## config.mk

```make
export PLATFORM = ihp-sg13g2
export DESIGN_NAME = warp_scan_ctrl
export DESIGN_NICKNAME = d
export VERILOG_FILES = /design/src/rtl/warp_scan_ctrl.sv
export SDC_FILE = /design/constraint.sdc
export NUM_CORES = 1
export LEC_CHECK = 0
export BUFFER_PORTS_ARGS = -buffer_cell sg13g2_buf_2
export CAP_MARGIN = 10
export CORE_MARGIN = 20
export CORE_UTILIZATION = 30
export CTS_CLUSTER_SIZE = 7
export DETAILED_ROUTE_END_ITERATION = 8
export PLACE_DENSITY = 0.54
export SYNTH_ARGS = -nofsm -noshare
export SYNTH_HDL_FRONTEND = slang
export SYNTH_SLANG_ARGS = --single-unit
```

## constraint.sdc

```tcl
create_clock -name iCLK -period 1.2 [get_ports iCLK]
set_input_delay 0.12 -clock iCLK [delete_from_list [all_inputs] [get_ports iCLK]]
set_output_delay 0.12 -clock iCLK [all_outputs]
set_load 0.01 [all_outputs]
```

## src/rtl/warp_scan_ctrl.sv

```systemverilog
// Raster scan sequencer: issues homography requests per output pixel and writes results.
// Optional WARP_TIMEOUT_EN adds a wait-cycle watchdog that writes black and flags a sticky timeout.
module warp_scan_ctrl #(
    parameter int H_RES       = 640,
    parameter int V_RES       = 480,
    parameter int TIMEOUT_CYC = 1023
) (
    input  logic        iCLK,
    input  logic        iRST_N,
    input  logic        iFRAME_START,
    output logic [9:0]  oX,
    output logic [9:0]  oY,
    output logic        oSTART,
    input  logic        iREADY,
    input  logic [4:0]  iR,
    input  logic [5:0]  iG,
    input  logic [4:0]  iB,
    output logic        oWR_REQ,
    output logic [18:0] oWR_ADDR,
    output logic [15:0] oWR_DATA,
    input  logic        iWR_ACK,
    output logic        oBUSY,
    output logic        oFRAME_DONE,
    output logic        oTIMEOUT
);

    typedef enum logic [2:0] {
        S_IDLE,
        S_ISSUE,
        S_WAIT,
        S_WRITE,
        S_NEXT
    } state_t;

    localparam logic [9:0] X_LAST = 10'(H_RES - 1);
    localparam logic [9:0] Y_LAST = 10'(V_RES - 1);

    state_t      state_q, state_d;
    logic [9:0]  x_q, x_d;
    logic [9:0]  y_q, y_d;
    logic [18:0] addr_q, addr_d;
    logic [15:0] data_q, data_d;
    logic        last_px;

`ifdef WARP_TIMEOUT_EN
    localparam logic [9:0] TMO_LAST = 10'(TIMEOUT_CYC - 1);
    logic [9:0] tcnt_q, tcnt_d;
    logic       tmo_q, tmo_d;
`endif

    assign last_px = (x_q == X_LAST) && (y_q == Y_LAST);

    always_comb begin
        state_d = state_q;
        x_d     = x_q;
        y_d     = y_q;
        addr_d  = addr_q;
        data_d  = data_q;
`ifdef WARP_TIMEOUT_EN
        tcnt_d  = tcnt_q;
        tmo_d   = tmo_q;
`endif
        unique case (state_q)
            S_IDLE: begin
                if (iFRAME_START) begin
                    x_d     = '0;
                    y_d     = '0;
                    addr_d  = '0;
                    state_d = S_ISSUE;
                end
            end
            S_ISSUE: begin
`ifdef WARP_TIMEOUT_EN
                tcnt_d  = '0;
`endif
                state_d = S_WAIT;
            end
            S_WAIT: begin
                if (iREADY) begin
                    data_d  = {iR, iG, iB};
                    state_d = S_WRITE;
                end
`ifdef WARP_TIMEOUT_EN
                else if (tcnt_q == TMO_LAST) begin
                    data_d  = '0;
                    tmo_d   = 1'b1;
                    state_d = S_WRITE;
                end else begin
                    tcnt_d  = tcnt_q + 10'd1;
                end
`endif
            end
            S_WRITE: begin
                if (iWR_ACK) state_d = S_NEXT;
            end
            S_NEXT: begin
                addr_d = addr_q + 19'd1;
                if (x_q == X_LAST) begin
                    x_d = '0;
                    y_d = y_q + 10'd1;
                end else begin
                    x_d = x_q + 10'd1;
                end
                state_d = last_px ? S_IDLE : S_ISSUE;
            end
            default: state_d = S_IDLE;
        endcase
    end

    always_ff @(posedge iCLK) begin
        if (!iRST_N) begin
            state_q <= S_IDLE;
            x_q     <= '0;
            y_q     <= '0;
            addr_q  <= '0;
            data_q  <= '0;
        end else begin
            state_q <= state_d;
            x_q     <= x_d;
            y_q     <= y_d;
            addr_q  <= addr_d;
            data_q  <= data_d;
        end
    end

`ifdef WARP_TIMEOUT_EN
    always_ff @(posedge iCLK) begin
        if (!iRST_N) begin
            tcnt_q <= '0;
            tmo_q  <= 1'b0;
        end else begin
            tcnt_q <= tcnt_d;
            tmo_q  <= tmo_d;
        end
    end
    assign oTIMEOUT = tmo_q;
`else
    assign oTIMEOUT = 1'b0;
`endif

    // Done fires in the final S_NEXT so a start in that cycle lands outside S_IDLE.
    assign oFRAME_DONE = (state_q == S_NEXT) && last_px;
    assign oSTART      = (state_q == S_ISSUE);
    assign oWR_REQ     = (state_q == S_WRITE);
    assign oBUSY       = (state_q != S_IDLE);
    assign oX          = x_q;
    assign oY          = y_q;
    assign oWR_ADDR    = addr_q;
    assign oWR_DATA    = data_q;

endmodule

```

==> results of run 1 <==
[metal layers]
metal	vias to the layer above	share of wire	track usage	wire [um]
Metal4	0	0.0077	0	90
Metal2	1179	0.55	0.138	6410
Metal3	25	0.45	0.0871	5240
Metal5	-	0	0	0
Metal1	1516	-	-	-
[stage by stage]
stage                     setup TNS [ns]  cells  power [W]
after floorplan                        0    365    0.00286
after global placement                 0    490    0.00298
after detailed placement         -0.0544    492    0.00299
after CTS                         -0.524    541    0.00464
after global routing               -2.65    547    0.00479
final                             -0.863    547    0.00462
[power groups by stage]
stage,clock network (W),logic (W),registers [W]
after floorplan,0,0.000157,0.00271
after global placement,0,0.000284,0.00270
after detailed placement,0,0.000287,0.00270
after CTS,0.00164,0.000326,0.00267
after global routing,0.00173,0.000386,0.00267
final,0.00159,0.000349,0.00267
[cell families (layout without fill, tap and decap cells)]
kind of cell / after synthesis / in the layout / share of synthesized area
buffers and inverters: 27 / 209 / 0.0363
multiplexers: 2 / 2 / 0.00691
AO/OA/AOI/OAI: 42 / 42 / 0.0739
other: 2 / 59 / 0.00276
AND/OR/NAND/NOR: 153 / 153 / 0.273
XOR/XNOR: 24 / 24 / 0.0663
flip-flops: 58 / 58 / 0.541
[path summary, 6_finish.rpt]
check / startpoint / slack [ns] / endpoint
setup reg to reg: oX[3]$_SDFFE_PN0P_ / -0.12 / oY[6]$_SDFFE_PN0P_
setup / recovery: oY[2]$_SDFFE_PN0P_ / -0.18 / oFRAME_DONE
hold / removal: iRST_N / 0.02 / state_q[2]$_SDFFE_PN0P_
hold reg to reg: oWR_DATA[0]$_SDFFE_PN0P_ / 0.30 / oWR_DATA[0]$_SDFFE_PN0P_
[what timing repair did]
item | CTS | global route
setup buffers | 9 | 20
endpoints found under the setup margin | 8 | 54
gates resized for setup | 7 | 19
hold buffers | 17 | 0
hold endpoints to repair | 17 | 0
pin swaps | 4 | 17
[state kept, by name, summed over array words and instances (netlist names)]
name and flops:
oWR_ADDR 19, oWR_DATA 16, oX 10, oY 10
state_q 3
[synthesized netlist by cell type, types with 9 or more instances]
cell / number / area (um^2)
nand4_1: 14 / 152
inv_1: 11 / 59.9
a21oi_1: 25 / 227
nand3_1: 15 / 136
xor2_1: 18 / 261
and3_1: 9 / 114
nand2_1: 30 / 218
nand2b_1: 17 / 154
dfrbpq_1: 58 / 2840
nor2_1: 35 / 254
buf_1: 11 / 79.8
o21ai_1: 14 / 127
[cell usage in the layout (no fill, tap or decap), types with 5 or more instances in the layout]
cell,instances
buf_2,98
tiehi,58
dfrbpq_1,57
buf_1,56
nor2_1,32
nand2_1,30
a21oi_1,24
xor2_1,18
nand2b_1,17
buf_8,17
dlygate4sd3_1,17
inv_1,16
nand3_1,15
nand4_1,14
o21ai_1,14
and3_1,9
xnor2_1,6
nand3b_1,5
[cell type report]
cell class,count,area [um^2]
inverters,11,61.7
fillers,1049,9290
clock inverters,6,32.7
clock buffers,17,392
multi-input cells,221,2280
tie cells,59,428
flip-flops and latches,58,2840
repair buffers,175,1640
==> flow_summary.yaml, run 1 <==
pwr:
  pwr-share-seq: 0.579
  clockPowerShare: 0.345
  p_leak_nw: 617
  p_per_area_nw_per_um2: 602
  p_int_w: 0.00384
  combPwrFrac: 0.076
  peakVddDrop_mv: 12.0
  p_switching_w: 0.000775
  p_sw_frac: 0.168
cells_and_area:
  fin_nets: 564
  final_area_um2: 7670
  post-route-util: 0.452
  drive_gt1_frac: 0.249
  n_antenna_cell: 0
  area_delta_synth_final_pct: 46.0
critical_path:
  slowest_stage: "and4_1"
  crit_required_ns: 1.08
  path_delay_family: "simple AND/OR/NAND/NOR gates"
  cp_max_fo: 3
  crit_cells: 5
  crit_arrival_ns: 1.26
  critPathKind: "reg2out"
  crit_path_max_incr_delay_ns: 0.19
  path_buf_inv: 1
  critPathLaunchType: "register"
  crit_chain: "and3_1 > and4_1 > nand4_1 > nor2_1 > buf_2"
  reg2regPathDepth: 9
  worstSetupEndpointType: "output pin"
cts:
  root_buffer: "buf_4"
  cts_tree: "built"
  insertion_delay_ns: 0.33
  cts_buffer_depth: 2
  h-tree-depth: 4
  clk_pin_slew_worst_paths_ns: 0.03
  cts_made_buffers: 17
  clock-sinks: 58
yosys:
  syn_area_um2: 5250
  synth_flop_cell: "dfrbpq_1"
  synthCells: 308
  seq_area_frac_synth: 0.541
  syn_avg_cell_area_um2: 17.1
  ys_seq_elements: 58
  synth_cell_type_count: 32
  ys_warn_count: 1
routing:
  postRouteAntennaNets: 0
  drc: 0
  viasPerCell: 4.97
  drt_iter0_markers: 104
  routed_wirelength_um: 11700
  dr.pass1.iters: 4
  num_vias: 2720
  wl_per_cell_um: 21.5
die:
  rows: 34
  start_util: 0.310
  ios: 81
  die_w_um: 172
  die_y_um: 172
  nWellTaps: 0
  dieArea_um2: 29700
  coreArea_um2: 17000
placement:
  dpl_cell_area_um2: 6750
  dp_hpwl_um: 9000
  place.gp.congestion: 0.544
  place_ws_ns: -0.0543
  port_buffers: 79
timing:
  grt_setup_unrepaired: "yes"
  setup_viol: 10
  max_freq_mhz: 724
  post-route-period-util: 1.15
  fin_ws_ns: -0.181
  drv_fanout: 1
  slew_headroom: 0.899
  clock_skew_ns: 0.00426
  hold_ws_ns: 0.0193
  tightest_slew_ns: 0.254
  fin_crit_ns: 1.38
  hold_viol_final: 0
  slew_viol_final: 0
worst_hold_path:
  hold_depth: 2
  min-delay-path-class: "in2reg"
global_routing:
  grt_pass1_wl_um: 17900
  grt_max_degree: 17
  antenna_found_initial: 0
  grt_pass1_vias: 2871
  grt_overflow_total: 0
  grt_usage: 0.0548
job:
  cap_violations: 0
status:
  violations: "max-fanout violations, negative setup slack"
  outcome: "complete, but fails checks"
Note: power is estimated with default switching activity, not from simulation.
==> run 2: changes to the inputs <==
REMOVE_ABC_BUFFERS = 1   (was not set)
==> run 2 against run 1 <==
  * The flow still finishes with violations (max-fanout violations, negative setup slack)
  * Design area shrank 0.24%
  * Register-to-register slack is essentially flat
  * Clock skew is essentially flat
  * Hold slack gained 0.094 ns
  * Highest routed layer unchanged
  * Sequential share of layout area grew 0.18 points
  * Sequential cell count is the same
  * Combinational power grew 3%
==> flow_summary.yaml, run 2 (synthesized netlist as in run 1, its figures left out) <==
timing:
  hold_viol_final: 0
  tightest_slew_ns: 0.264
  post-route-period-util: 1.11
  fin_crit_ns: 1.33
  slew_viol_final: 0
  max_freq_mhz: 752
  drv_fanout: 1
  grt_setup_unrepaired: "yes"
  fin_ws_ns: -0.130
  clock_skew_ns: 0.00464
  setup_viol: 9
  hold_ws_ns: 0.113
  slew_headroom: 0.895
critical_path:
  critPathKind: "reg2out"
  reg2reg_slack_ns: -0.11
  crit_path_max_incr_delay_ns: 0.18
  crit_required_ns: 1.08
  slowest_stage: "dfrbpq_1"
  path_buf_inv: 1
  cp_max_fo: 2
  critPathLaunchType: "register"
  crit_chain: "and3_2 > and4_1 > nand4_1 > nor2_1 > buf_2"
  path_delay_family: "simple AND/OR/NAND/NOR gates"
  crit_arrival_ns: 1.21
  worstSetupEndpointType: "output pin"
placement:
  dp_cells: 489
  dp_hpwl_um: 9020
  place.gp.congestion: 0.488
  dpl_cell_area_um2: 6720
  place_ws_ns: 0.00144
  port_buffers: 79
cells_and_area:
  layout_commonest_cell: "buf_2"
  fin_nets: 562
  final_cells: 545
  largest_reg_flops: 19
  n_antenna_cell: 0
  final_area_um2: 7650
  final_cell_mix: "buf_2 (97), tiehi (58), buf_1 (54)"
  fill_cells: 1053
  drive_gt1_frac: 0.257
  multi_input_area_um2: 2260
  area_delta_synth_final_pct: 45.7
  seqCellArea_um2: 2850
die:
  start_util: 0.310
  die_y_um: 172
  rows: 34
  die_w_um: 172
  dieArea_um2: 29700
  ios: 81
  nWellTaps: 0
  coreArea_um2: 17000
routing:
  postRouteAntennaNets: 0
  routed_wirelength_um: 11800
  drc: 0
  viasPerCell: 5.03
  wl_per_cell_um: 21.7
  dr.pass1.iters: 4
  num_vias: 2739
  drt_iter0_markers: 117
pwr:
  combPwrFrac: 0.077
  peakVddDrop_mv: 10.5
  pwr-share-seq: 0.578
  clockPowerShare: 0.345
  p_per_area_nw_per_um2: 604
  p_switching_w: 0.000777
  p_int_w: 0.00385
  p_leak_nw: 617
  p_sw_frac: 0.168
cts:
  cts_buffer_depth: 2
  cts_made_buffers: 17
  cts_tree: "built"
  h-tree-depth: 4
  insertion_delay_ns: 0.33
  clk_pin_slew_worst_paths_ns: 0.03
  root_buffer: "buf_4"
  clock-sinks: 58
global_routing:
  grt_usage: 0.0554
  grt_pass1_vias: 2864
  grt_pass1_wl_um: 18200
  antenna_found_initial: 0
  grt_max_degree: 17
  grt_overflow_total: 0
status:
  violations: "max-fanout violations, negative setup slack"
  outcome: "complete, but fails checks"
job:
  cap_violations: 0
worst_hold_path:
  min-delay-path-class: "in2reg"
==> run 2: cell types whose count changed in the layout (fill, tap and decap cells not counted), moves of 2 or more <==
| cell | change |
|---|---|
| and3_1 | -2 |
| and3_2 | +2 |
| buf_1 | -2 |
| dfrbpq_1 | -4 |
| dfrbpq_2 | +4 |
| nor4_1 | +2 |
| nor4_2 | -2 |
==> run 2: cell type report <==
cell class	count	share of cell area
timing repair buffer	173	0.213
inverter	11	0.00782
tie	59	0.0559
sequential	58	0.372
clock inverter	6	0.00427
multi-input combinational	221	0.295
clock buffer	17	0.0512
==> run 2: power by group through the flow <==
stage | registers (W) | logic, W | clock network (W)
detailed placement | 0.00270 | 0.000293 | 0
finish | 0.00267 | 0.000358 | 0.00159
CTS | 0.00267 | 0.000332 | 0.00165
global route | 0.00267 | 0.000393 | 0.00173
global placement | 0.00270 | 0.000291 | 0
floorplan | 0.00271 | 0.000141 | 0
==> run 2: routing by layer <==
metal | wire [um] | global-route usage | vias to the layer above
Metal5 | 0 | 0 | -
Metal2 | 6380 | 0.133 | 1212
Metal1 | - | - | 1507
Metal4 | 47 | 0 | 0
Metal3 | 5400 | 0.0929 | 20
==> run 2: final timing paths <==
kind         cells past startpoint                 startpoint                        end
min reg2reg                      2  oWR_DATA[12]$_SDFFE_PN0P_  oWR_DATA[12]$_SDFFE_PN0P_
min                              5               iFRAME_START    state_q[0]$_SDFFE_PN0P_
max                              5         oY[2]$_SDFFE_PN0P_                oFRAME_DONE
max reg2reg                      9         oX[0]$_SDFFE_PN0P_         oY[7]$_SDFFE_PN0P_
==> run 2: worst min-delay path, delay by kind of cell <==
family	cells	cell delay [ns]
buffers and inverters	1	0.06
AOI/OAI and AO/OA	1	0.04
and+or+nand+nor	3	0.14
==> run 2: per-stage QoR <==
stage | setup TNS, ns | total power [W] | utilization
after detailed placement | 0 | 0.00299 | 0.396
final | -0.580 | 0.00463 | 0.451
after global placement | 0 | 0.00299 | 0.396
after floorplan | -10.40 | 0.00285 | -
after global routing | -1.32 | 0.00480 | 0.451
after CTS | -0.518 | 0.00465 | 0.443
==> run 2: timing repair <==
action | 4_1_cts | 5_1_grt
hold endpoints to repair | 19 | 0
endpoints found under the setup margin | 2 | 50
resized for setup | 3 | 33
hold buffers | 18 | 0
pin swaps | 5 | 16
setup buffers | 8 | 10
==> run 3: changes to the inputs <==
BUFFER_PORTS_ARGS = not set   (was -buffer_cell sg13g2_buf_2)
CORE_UTILIZATION = 56   (was 30)
DONT_BUFFER_PORTS = 1   (was not set)
PLACE_DENSITY = 0.8   (was 0.54)
==> run 3 against run 2 <==
  * Global-route usage grew 3.0 points
  * Power shrank 1.6%
  * Design area shrank 8.3%
  * Routed wire length shrank 2.0%
  * Non-clock buffer count shrank 68
  * Cell count shrank 12%
  * Sequential power is essentially flat
  * Core utilization grew 35 points
  * The run still ends with max-fanout violations, negative setup slack unresolved
  * Via count shrank 2.7%
  * Hold slack lost 0.087 ns
  * Combinational power shrank 20%
  * Maximum frequency grew 2.1%
==> flow_summary.yaml, run 3 (synthesized netlist as in run 1, its figures left out) <==
timing:
  slew_viol_final: 0
  tightest_slew_ns: 0.188
  fin_ws_ns: -0.103
  slew_headroom: 0.925
  setup_viol: 12
  post-route-period-util: 1.09
  hold_viol_final: 0
  clock_skew_ns: 0.00674
  fin_crit_ns: 1.30
  hold_ws_ns: 0.0258
  drv_fanout: 1
  max_freq_mhz: 767
  grt_setup_unrepaired: "yes"
cells_and_area:
  fin_nets: 494
  area_delta_synth_final_pct: 33.5
  final_cells: 477
  largest_reg_flops: 19
  n_antenna_cell: 0
  drive_gt1_frac: 0.119
  layout_commonest_cell: "buf_1"
  fill_cells: 354
  final_cell_mix: "buf_1 (64), dfrbpq_1 (58), tiehi (58)"
die:
  die_y_um: 137
  start_util: 0.600
  rows: 24
  ios: 81
  die_w_um: 137
  dieArea_um2: 18700
  coreArea_um2: 8750
  nWellTaps: 0
placement:
  dp_cells: 413
  dp_hpwl_um: 8330
  place.gp.congestion: 0.536
  port_buffers: 0
status:
  outcome: "complete, but fails checks"
  violations: "max-fanout violations, negative setup slack"
critical_path:
  crit_arrival_ns: 1.51
  critPathLaunchType: "register"
  cp_max_fo: 7
  worstSetupEndpointType: "register"
  r2r-start: "oX[3]$_SDFFE_PN0P_"
  startpoint: "oX[3]$_SDFFE_PN0P_"
  crit_required_ns: 1.41
  critPathKind: "reg2reg"
cts:
  cts_buffer_depth: 2
  cts_made_buffers: 17
  root_buffer: "buf_4"
  clk_pin_slew_worst_paths_ns: 0.03
  h-tree-depth: 4
  clock-sinks: 58
  cts_tree: "built"
  insertion_delay_ns: 0.33
pwr:
  p_sw_frac: 0.166
  peakVddDrop_mv: 9.24
  p_int_w: 0.00380
  p_per_area_nw_per_um2: 649
  p_switching_w: 0.000754
  p_total_w: 0.00455
  clockPowerShare: 0.348
  combPwrFrac: 0.063
  p_leak_nw: 152
  pwr-share-seq: 0.589
job:
  cap_violations: 0
routing:
  drt_iter0_markers: 161
  wl_per_cell_um: 24.3
  routed_wirelength_um: 11600
  drc: 0
  wl_metal4_um: 410
  viasPerCell: 5.58
  wl_metal2_um: 6480
  num_vias: 2664
  postRouteAntennaNets: 0
  wl_metal3_um: 4710
  dr.pass1.iters: 4
global_routing:
  grt_overflow_total: 0
  grt_usage: 0.0855
  antenna_found_initial: 0
  grt_pass1_wl_um: 17900
  grt_pass1_vias: 2635
  grt_max_degree: 17
worst_hold_path:
  min-delay-path-class: "in2reg"
  hp-start: "iFRAME_START"
==> run 3: cell count changes in the layout (fill, tap and decap cells not counted), moves of 2 or more <==
cell,before,now
dfrbpq_2,5,0
dfrbpq_1,53,58
buf_1,54,64
a21oi_2,1,3
a21oi_1,24,22
buf_2,97,20
==> run 3: final cells by class <==
class,count,area [um^2],area share
Multi-Input combinational cell,221,2270,0.324
Sequential cell,58,2840,0.405
Clock inverter,6,32.7,0.00465
Clock buffer,17,392,0.0559
Tie cell,59,428,0.0610
Inverter,11,59.9,0.00853
Timing Repair Buffer,105,992,0.141
==> run 3: worst paths after layout <==
kind | to | cells after the start | slack, ns
hold / removal | state_q[0]$_SDFFE_PN0P_ | 4 | 0.03
hold reg to reg | oWR_DATA[4]$_SDFFE_PN0P_ | 2 | 0.34
setup / recovery | oY[7]$_SDFFE_PN0P_ | 8 | -0.10
setup reg to reg | oY[7]$_SDFFE_PN0P_ | 8 | -0.10
==> run 3: through the flow <==
step	setup TNS [ns]	instance area, um^2	setup slack, ns	utilization
floorplan	-10.40	5540	-0.635	-
global placement	0	6020	0.0539	0.688
detailed placement	-0.0278	6020	-0.0157	0.688
CTS	-0.705	6900	-0.115	0.789
global route	-1.87	7020	-0.202	0.802
finish	-0.484	7020	-0.103	0.802
==> run 3: what timing repair did <==
item / CTS / global route
pin swaps: 15 / 17
setup buffers: 18 / 12
hold endpoints to repair: 23 / 0
setup endpoints to repair: 4 / 47
hold buffers: 18 / 0
gates resized for setup: 8 / 19
==> run 3: routing by layer <==
metal	share of wire	vias up	GRT usage
Metal2	0.56	1218	0.230
Metal5	0	-	0
Metal4	0.035	0	0.00270
Metal3	0.41	67	0.123
Metal1	-	1379	-
==> run 3: worst max-delay path: stages, from the launching register on <==
cell,delay (ns)
dfrbpq_1,0.18
nand4_1,0.12
buf_2,0.11
buf_2,0.09
nor4_2,0.15
o21ai_1,0.12
buf_2,0.13
or4_1,0.20
a21oi_2,0.07
==> run 3: power groups by stage <==
stage | clock, W | sequential, W | combinational (W)
global placement | 0 | 0.00271 | 0.000215
floorplan | 0 | 0.00271 | 0.000141
CTS | 0.00161 | 0.00268 | 0.000272
finish | 0.00158 | 0.00268 | 0.000287
detailed placement | 0 | 0.00271 | 0.000224
global route | 0.00169 | 0.00268 | 0.000317
